[config.mk]
export PLATFORM = ihp-sg13g2
export DESIGN_NAME = baverage_change
export DESIGN_NICKNAME = d
export VERILOG_FILES = /design/src/rtl/baverage_change.sv
export SDC_FILE = /design/constraint.sdc
export NUM_CORES = 1
export LEC_CHECK = 0
export BUFFER_PORTS_ARGS = -buffer_cell sg13g2_buf_4
export CELL_PAD_IN_SITES_DETAIL_PLACEMENT = 1
export CELL_PAD_IN_SITES_GLOBAL_PLACEMENT = 2
export CORE_MARGIN = 25
export CORE_UTILIZATION = 35
export DETAILED_ROUTE_END_ITERATION = 16
export GPL_ROUTABILITY_DRIVEN = 0
export PLACE_DENSITY = 0.89
export SYNTH_ARGS = -nofsm -noshare
export SYNTH_HDL_FRONTEND = slang
export SYNTH_SLANG_ARGS = --single-unit
[constraint.sdc]
create_clock -name clk -period 1.55 [get_ports clk]
set_input_delay 0.0775 -clock clk [delete_from_list [all_inputs] [get_ports clk]]
set_output_delay 0.0775 -clock clk [all_outputs]
set_load 0.01 [all_outputs]
[src/rtl/baverage_change.sv]
// Change dispenser for the beverage vending path: checks whether a change amount
// can be paid from the coin stock, then hands out 1-Euro/50c coins over valid/ack.
module baverage_change #(
    parameter int AMT_W = 4,
    parameter int INV_W = 6
) (
    input  logic             clk,
    input  logic             rst_n,
    input  logic             req,
    input  logic [AMT_W-1:0] amount,
    input  logic             refill,
    input  logic [INV_W-1:0] refill_50,
    input  logic [INV_W-1:0] refill_100,
    output logic [1:0]       coin,
    output logic             coin_valid,
    input  logic             coin_ack,
    output logic             busy,
    output logic             done,
    output logic             err,
    output logic [INV_W-1:0] inv_50,
    output logic [INV_W-1:0] inv_100
);

    localparam int EXT_W = ((AMT_W > INV_W) ? AMT_W : INV_W) + 1;

    localparam logic [1:0] IDLE  = 2'd0;
    localparam logic [1:0] ISSUE = 2'd1;
    localparam logic [1:0] DONE  = 2'd2;

    localparam logic [1:0] COIN_NONE = 2'b00;
    localparam logic [1:0] COIN_50   = 2'b01;
    localparam logic [1:0] COIN_100  = 2'b10;

    logic [1:0]       state;
    logic [AMT_W-1:0] rem;

    logic [EXT_W-1:0] amtExt;
    logic [EXT_W-1:0] halfAmt;
    logic [EXT_W-1:0] inv100Ext;
    logic [EXT_W-1:0] ones;
    logic [EXT_W-1:0] halves;
    logic             infeasible;
    logic [1:0]       firstCoin;

    logic             isEuro;
    logic [AMT_W-1:0] remNext;
    logic [INV_W-1:0] inv100Next;
    logic [1:0]       nextCoin;

    // Feasibility: greedy use of 1-Euro coins, the rest must fit in the 50c stock.
    always_comb begin
        amtExt     = EXT_W'(amount);
        halfAmt    = amtExt >> 1;
        inv100Ext  = EXT_W'(inv_100);
        ones       = (halfAmt < inv100Ext) ? halfAmt : inv100Ext;
        halves     = amtExt - (ones << 1);
        infeasible = halves > EXT_W'(inv_50);
        firstCoin  = (amount >= AMT_W'(2) && inv_100 != '0) ? COIN_100 : COIN_50;
    end

    // Post-acceptance view, used to present the next coin without a bubble.
    always_comb begin
        isEuro     = (coin == COIN_100);
        remNext    = rem - (isEuro ? AMT_W'(2) : AMT_W'(1));
        inv100Next = inv_100 - INV_W'(isEuro);
        nextCoin   = (remNext >= AMT_W'(2) && inv100Next != '0) ? COIN_100 : COIN_50;
    end

    always_ff @(posedge clk) begin
        if (!rst_n) begin
            state      <= IDLE;
            rem        <= '0;
            coin       <= COIN_NONE;
            coin_valid <= 1'b0;
            busy       <= 1'b0;
            done       <= 1'b0;
            err        <= 1'b0;
            inv_50     <= '0;
            inv_100    <= '0;
        end else begin
            done <= 1'b0;
            err  <= 1'b0;
            case (state)
                IDLE: begin
                    if (refill) begin
                        inv_50  <= refill_50;
                        inv_100 <= refill_100;
                    end else if (req) begin
                        rem  <= amount;
                        busy <= 1'b1;
                        if (amount == '0) begin
                            state <= DONE;
                            done  <= 1'b1;
                        end else if (infeasible) begin
                            state <= DONE;
                            done  <= 1'b1;
                            err   <= 1'b1;
                        end else begin
                            state      <= ISSUE;
                            coin       <= firstCoin;
                            coin_valid <= 1'b1;
                        end
                    end
                end
                ISSUE: begin
                    if (coin_valid && coin_ack) begin
                        rem <= remNext;
                        if (isEuro) begin
                            inv_100 <= inv100Next;
                        end else begin
                            inv_50 <= inv_50 - INV_W'(1);
                        end
                        if (remNext != '0) begin
                            coin <= nextCoin;
                        end else begin
                            coin       <= COIN_NONE;
                            coin_valid <= 1'b0;
                            state      <= DONE;
                            done       <= 1'b1;
                        end
                    end
                end
                DONE: begin
                    state <= IDLE;
                    busy  <= 1'b0;
                end
                default: begin
                    state      <= IDLE;
                    busy       <= 1'b0;
                    coin       <= COIN_NONE;
                    coin_valid <= 1'b0;
                end
            endcase
        end
    end

endmodule
==> results of run 1 <==
[critical path, stage by stage (launching register included)]
cell      delay [ns]
dfrbpq_2        0.25
xnor2_1         0.16
buf_1           0.12
nor3_1          0.04
a221oi_1        0.14
a22oi_1         0.14
or3_1           0.20
a221oi_1        0.15
nand2_1         0.07
[registers in the layout (all words and copies together), names as in the netlist]
signal and flops:
coin_valid 1, done 1, inv_50 6, rem 4
err 1, inv_100 6, state 2, coin 2
busy 1
[routing by layer]
layer | routed length (um) | track usage | vias to the layer above
Metal5 | 0 | 0 | -
Metal1 | - | - | 1091
Metal4 | 129 | 0 | 0
Metal2 | 4935 | 0.1453 | 888
Metal3 | 3596 | 0.08114 | 20
[layout make-up]
class | count | area (sq um) | area share
Sequential cell | 24 | 1178 | 0.2765
Timing Repair Buffer | 64 | 743.9 | 0.1747
Multi-Input combinational cell | 215 | 2019 | 0.4742
Clock buffer | 5 | 72.58 | 0.01704
Inverter | 13 | 70.76 | 0.01662
Tie cell | 24 | 174.2 | 0.04090
[power groups by stage]
stage / registers (uW) / clock network (uW) / logic (uW)
2_1_floorplan: 976 / 0 / 373
3_3_place_gp: 982 / 0 / 562
3_5_place_dp: 984 / 0 / 570
4_1_cts: 971 / 281 / 572
5_1_grt: 979 / 305 / 649
6_report: 971 / 265 / 575
[worst min path at each step]
stage,start,to,cells after the start
floorplan,refill_50[0],inv_50[0]$_SDFFE_PN0P_,2
global placement,rst_n,inv_100[5]$_SDFFE_PN0P_,3
detailed placement,rst_n,inv_100[5]$_SDFFE_PN0P_,3
CTS,rst_n,inv_100[5]$_SDFFE_PN0P_,3
global route,rst_n,inv_100[5]$_SDFFE_PN0P_,3
finish,rst_n,inv_100[5]$_SDFFE_PN0P_,3
[repair_timing]
| item | CTS | global route |
|---|---|---|
| resized for setup | 0 | 2 |
| endpoints found under the setup margin | 0 | 7 |
| setup buffers | 0 | 5 |
[cells by family (layout without fill, tap and decap cells)]
group / count (synthesis) / in the layout / synth area share
multiplexers: 6 / 6 / 0.03187
flip-flops: 24 / 24 / 0.3442
AND/OR/NAND/NOR: 117 / 117 / 0.2831
XOR/XNOR: 2 / 2 / 0.008499
other: 1 / 24 / 0.002125
buffers and inverters: 26 / 82 / 0.06427
AO/OA/AOI/OAI: 90 / 90 / 0.2659
[per-stage QoR]
stage / power [uW] / util / std cells / setup slack (ns)
2_1_floorplan: 1348 / - / 289 / 0.2587
3_3_place_gp: 1544 / 0.4476 / 335 / 0.1236
3_5_place_dp: 1554 / 0.4476 / 335 / 0.1085
4_1_cts: 1825 / 0.4555 / 340 / 0.06697
5_1_grt: 1933 / 0.4602 / 345 / 0.008137
6_report: 1811 / 0.4602 / 345 / 0.1450
[cell usage in the layout (no fill, tap or decap), types with 7 or more instances in the layout]
cell,instances
nor2b_1,8
a22oi_1,21
inv_1,13
tiehi,24
o21ai_1,33
and2_1,7
nand3_1,7
nand2_1,26
nor3_1,7
nor2_1,39
nand2b_1,11
buf_4,43
a21oi_1,24
dfrbpq_1,23
buf_1,24
==> summary.md, run 1 <==
| Metric | Value |
|---|---|
| Status | complete, no violations |
| Syn avg cell area | 12.84 sq um |
| Chip width | 148.8 um |
| Final hold vios | 0 |
| Tcrit/Tclk final | 0.9065 |
| Synthesized area | 0.003417 sq mm |
| Clk sinks | 24 |
| Residual DRC | 0 |
| Max H-tree Level | 2 |
| Detailed placer's ending HPWL | 7245 um |
| Router iterations before antenna repair | 4 |
| Clk buf depth | 2 |
| Fin nets | 368 |
| Synth cell types | 27 |
| DRT iter0 DRCs | 111 |
| CTS tree | built |
| Cts hold-fix bufs | 0 |
| Vias in the first global route | 2131 |
| Largest area contributor in the netlist | dfrbpq_1 |
| Pwr dens | 425.4 mW/mm^2 |
| Worst-Margin Slew | 0.3322 ns |
| CTS buffer count | 5 |
| Clock share of power | 0.146 |
| Leak Pwr | 0.2956 uW |
| Critical Path Source | inv_100[1]$_SDFFE_PN0P_ |
| Vias | 1999 |
| Per-cell routed wire length | 25.10 um |
| Max-fanout violation count | 0 |
| Crit path to | coin[1]$_SDFFE_PN0P_ |
| Mapped Cells | 266 |
| Fin Hold WS | 0.04135 ns |
| Area Overhead vs Synth | 24.64% |
| Grt ovf | 0 |
| RSZ-0062 raised after global routing | false |
| Top FF cell, synth | dfrbpq_1 |
| Root buffer selected by CTS | buf_4 |
| Top-count cell post-synth | nor2_1 |
| Fmax | 0.7117 GHz |
| Die Y-Extent | 148.8 um |
| Worst EP required | 1.62 ns |
| Path category of the worst min-delay check | primary input to register |
| Reg-to-reg startpoint | inv_100[1]$_SDFFE_PN0P_ |
| IO Pins | 39 |
| Total of max-cap violations | 0 |
| GRT Total Usage | 0.05471 |
| Min Clock Period, post-route | 1.405 ns |
| FF-to-FF End | coin[1]$_SDFFE_PN0P_ |
| Setup TNS | 0 ns |
| Crit Path Category | register to register |
| Nature of the critical path startpoint | register |
| PortBufs | 38 |
| Sw power | 516.8 uW |
| Reg2Reg Depth | 8 |
| DRT Wirelength | 8661 um |
| First-pass GRT wire length | 13720 um |
| Combinational power share | 0.318 |
| CP Capture Type | register |
| P_int | 1294 uW |
| Post-synthesis sequential area ratio | 0.3442 |
| N_taps | 0 |
| ANT cells | 0 |
| Syn. warnings | 1 |
| Final setup viols | 0 |
| Switching Fraction | 0.2853 |
| Largest net degree at the start of global routing | 9 |
| Antenna-violating nets left | 0 |
| Worst VDD drop | 2.668 mV |
| Critical path data arrival time | 1.48 ns |
| Fillers | 715 |
| Register bit total from synthesis | 24 |
| Clock Skews | 0.009842 ns |
| Final Cell Area | 0.004258 sq mm |
| Sequential power share | 0.536 |
| Clock transition at the registers of the reported paths | 0.05 ns |
| Top-area cell type share of the netlist area | 0.3442 |
| Max transition margin | 0.8675 |
| Worst Path Max Fanout | 8 |
| Area post-placement | 0.004142 sq mm |
| Fraction of layout cells with a size suffix above 1 | 0.1391 |
| Largest cells by area after synthesis | dfrbpq_1 (34%), o21ai_1 (8.8%), nor2_1 (8.3%) |
| Row count | 25 |
| Clock Latency Late Sink | 0.20 ns |
| CORE AREA | 0.009253 sq mm |
| Reg-to-reg setup timing slack | 0.14 ns |
| Full die area | 0.02214 sq mm |
| Top cells by count, synth | nor2_1 (39), o21ai_1 (33), nand2_1 (26), a21oi_1 (24), dfrbpq_1 (24) |
| Vias per cell | 5.794 |
| Initial core utilization | 0.3692 |
| Initial antenna violation count | 0 |
| Final number of max-transition violations | 0 |
(Power assumes the default switching activity.)
==> run 2: changes to the inputs <==
==> constraint.sdc (replaced) <==
create_clock -name clk -period 1.3 [get_ports clk]
set_input_delay 0 -clock clk [delete_from_list [all_inputs] [get_ports clk]]
set_output_delay 0 -clock clk [all_outputs]
set_load 0.01 [all_outputs]
==> run 2 against run 1 <==
Effect of this change: sequential cell count is the same; fmax grew 6.5%; the run now ends with setup timing unresolved; via count grew 7.8%; clock-buffer cell count is the same; setup slack lost 0.16 ns; die area is the same; worst hold slack lost 0.025 ns; critical path type unchanged; core utilization grew 3.4 points; critical endpoint is now coin[0]$_SDFFE_PN0P_; clock skew shrank 0.00079 ns; clock power grew 19%; critical path depth grew 1; global-route usage grew 0.59 points.
==> summary.md, run 2 (same netlist as run 1, synthesis figures left out) <==
| Metric | Value |
|---|---|
| Row count | 25 (unchanged) |
| Clock Latency Late Sink | 0.20 ns (about the same) |
| Clock transition at the registers of the reported paths | 0.05 ns (about the same) |
| Residual DRC | 0 (unchanged) |
| Worst EP required | 1.38 ns (was 1.62 ns) |
| Worst-Margin Slew | 0.3245 ns (was 0.3322 ns) |
| Final setup viols | 5 (was 0) |
| Grt ovf | 0 (unchanged) |
| Root buffer selected by CTS | buf_4 (unchanged) |
| Per-cell routed wire length | 24.93 um (was 25.10 um) |
| Fraction of layout cells with a size suffix above 1 | 0.1640 (was 0.1391) |
| Path category of the worst min-delay check | primary input to register (unchanged) |
| Tcrit/Tclk final | 1.014 (was 0.9065) |
| RSZ-0062 raised after global routing | true (was false) |
| Slowest-stage cell, CP | dfrbpq_1 (was dfrbpq_2) |
| Most frequent cells in the layout | buf_1 (47), buf_4 (45), nor2_1 (37) (was buf_4 (43), nor2_1 (39), o21ai_1 (33)) |
| Violated checks | setup timing |
| Fin nets | 401 (was 368) |
| Router iterations before antenna repair | 4 (unchanged) |
| CTS buffer count | 5 (unchanged) |
| Most common cell after layout, fill and taps aside | buf_1 (was buf_4) |
| Detailed placer's ending HPWL | 7747 um (was 7245 um) |
| Vias per cell | 5.701 (was 5.794) |
| Setup ws final | -0.01877 ns (was 0.1450 ns) |
| Chip width | 148.8 um (unchanged) |
| Max H-tree Level | 2 (unchanged) |
| Final hold vios | 0 (unchanged) |
| Worst Path Max Fanout | 7 (was 8) |
| Worst VDD drop | 6.551 mV (was 2.668 mV) |
| N_taps | 0 (unchanged) |
| Full die area | 0.02214 sq mm (unchanged) |
| Largest net degree at the start of global routing | 9 (unchanged) |
| Max-fanout violation count | 0 (unchanged) |
| Initial core utilization | 0.3692 (unchanged) |
| Fmax | 0.7583 GHz (was 0.7117 GHz) |
| DRT iter0 DRCs | 134 (was 111) |
| Pwr dens | 492.4 mW/mm^2 (was 425.4 mW/mm^2) |
| Top flop regs | inv_100: 6 flops, inv_50: 6 flops, rem: 4 flops (unchanged) |
| CP Capture Type | register (unchanged) |
| DRT Wirelength | 9424 um (was 8661 um) |
| Final Core Density | 0.4939 (was 0.4602) |
| Metal3 WL | 3733 um (was 3596 um) |
| PortBufs | 38 (unchanged) |
| IO Pins | 39 (unchanged) |
| Crit Path Category | register to register (unchanged) |
| Area Overhead vs Synth | 33.78% (was 24.64%) |
| ANT cells | 0 (unchanged) |
| Worst Path Buf+Inv | 2 (was 1) |
| Vias | 2155 (was 1999) |
| GRT Total Usage | 0.06064 (was 0.05471) |
| Min Clock Period, post-route | 1.319 ns (was 1.405 ns) |
| Fin Hold WS | 0.01585 ns (was 0.04135 ns) |
| Overall power | 2250 uW (was 1811 uW) |
| Metal4 WL post-DR | 219 um (was 129 um) |
| Clk buf depth | 2 (unchanged) |
| Nature of the critical path startpoint | register (unchanged) |
| Leak Pwr | 0.2754 uW (was 0.2956 uW) |
| Top delay family on crit path | compound AO/OA/AOI/OAI gates (unchanged) |
| Cell Chain, Critical Path | nand2b_2 > buf_2 > a22oi_1 > o21ai_1 > buf_2 > nand4_1 > a22oi_1 > nor2_2 > mux2_1 (was xnor2_1 > buf_1 > nor3_1 > a221oi_1 > a22oi_1 > or3_1 > a221oi_1 > nand2_1) |
| Critical path data arrival time | 1.40 ns (was 1.48 ns) |
| Max transition margin | 0.8706 (was 0.8675) |
| Status | finished with violations (was complete, no violations) |
| Clock Skews | 0.009053 ns (was 0.009842 ns) |
| Vias in the first global route | 2347 (was 2131) |
| Final number of max-transition violations | 0 (unchanged) |
| Die Y-Extent | 148.8 um (unchanged) |
| Metal2 wire length | 5471 um (was 4935 um) |
| Top routing layer used | Metal4 (unchanged) |
| Antenna-violating nets left | 0 (unchanged) |
| First-pass GRT wire length | 15240 um (was 13720 um) |
| Initial antenna violation count | 0 (unchanged) |
| Total of max-cap violations | 0 (unchanged) |
| Placement Setup Slack | -0.06192 ns (was 0.1085 ns) |
| Fillers | 703 (was 715) |
| Clk sinks | 24 (unchanged) |
| CTS tree | built (unchanged) |
| CORE AREA | 0.009253 sq mm (unchanged) |
| CP max stage delay | 0.19 ns (was 0.25 ns) |
==> run 2: where the power goes <==
| group | switching (uW) | total [uW] | internal [uW] |
|---|---|---|---|
| Clock | 173 | 315 | 142 |
| Sequential | 47.0 | 1140 | 1100 |
| Combinational | 432 | 790 | 359 |
| Total | 651 | 2250 | 1600 |
==> run 2: timing repair <==
| action | CTS | global route |
|---|---|---|
| setup buffers | 5 | 2 |
| gates cloned | 0 | 0 |
| resized for setup | 2 | 10 |
| endpoints found under the setup margin | 7 | 13 |
| hold buffers | 1 | 0 |
| pin swaps | 6 | 12 |
| hold endpoints to repair | 2 | 0 |
==> run 2: worst paths after layout <==
check	from	endpoint	slack (ns)	cells past startpoint
worst min register to register	busy$_SDFFE_PN0P_	busy$_SDFFE_PN0P_	0.30	2
worst max register to register	inv_50[0]$_SDFFE_PN0P_	coin[0]$_SDFFE_PN0P_	-0.02	9
worst max-delay path	inv_50[0]$_SDFFE_PN0P_	coin[0]$_SDFFE_PN0P_	-0.02	9
worst min-delay path	refill_50[0]	inv_50[0]$_SDFFE_PN0P_	0.02	3
==> run 2: metal layers <==
metal / vias to the layer above / track usage
Metal5: - / 0
Metal4: 0 / 0
Metal3: 39 / 0.08579
Metal2: 964 / 0.1665
Metal1: 1152 / -
==> run 2: cell type report <==
| type | instances | area [sq um] | area share |
|---|---|---|---|
| flip-flops and latches | 24 | 1178 | 0.2576 |
| inverters | 13 | 70.76 | 0.01548 |
| tie cells | 24 | 174.2 | 0.03811 |
| repair buffers | 97 | 1034 | 0.2263 |
| clock buffers | 5 | 72.58 | 0.01588 |
| multi-input cells | 215 | 2041 | 0.4466 |
==> run 2: through the flow <==
step / instances / setup TNS (ns) / cell area (sq um)
2_1_floorplan: 289 / 0 / 3583
3_3_place_gp: 365 / -0.005030 / 4380
3_5_place_dp: 365 / -0.2866 / 4380
4_1_cts: 376 / -0.03715 / 4514
5_1_grt: 378 / -0.8182 / 4570
6_report: 378 / -0.04913 / 4570
==> run 2: tightest hold or removal path: stages <==
cell      delay (ns)
buf_4           0.06
a21oi_1         0.06
a221oi_1        0.06
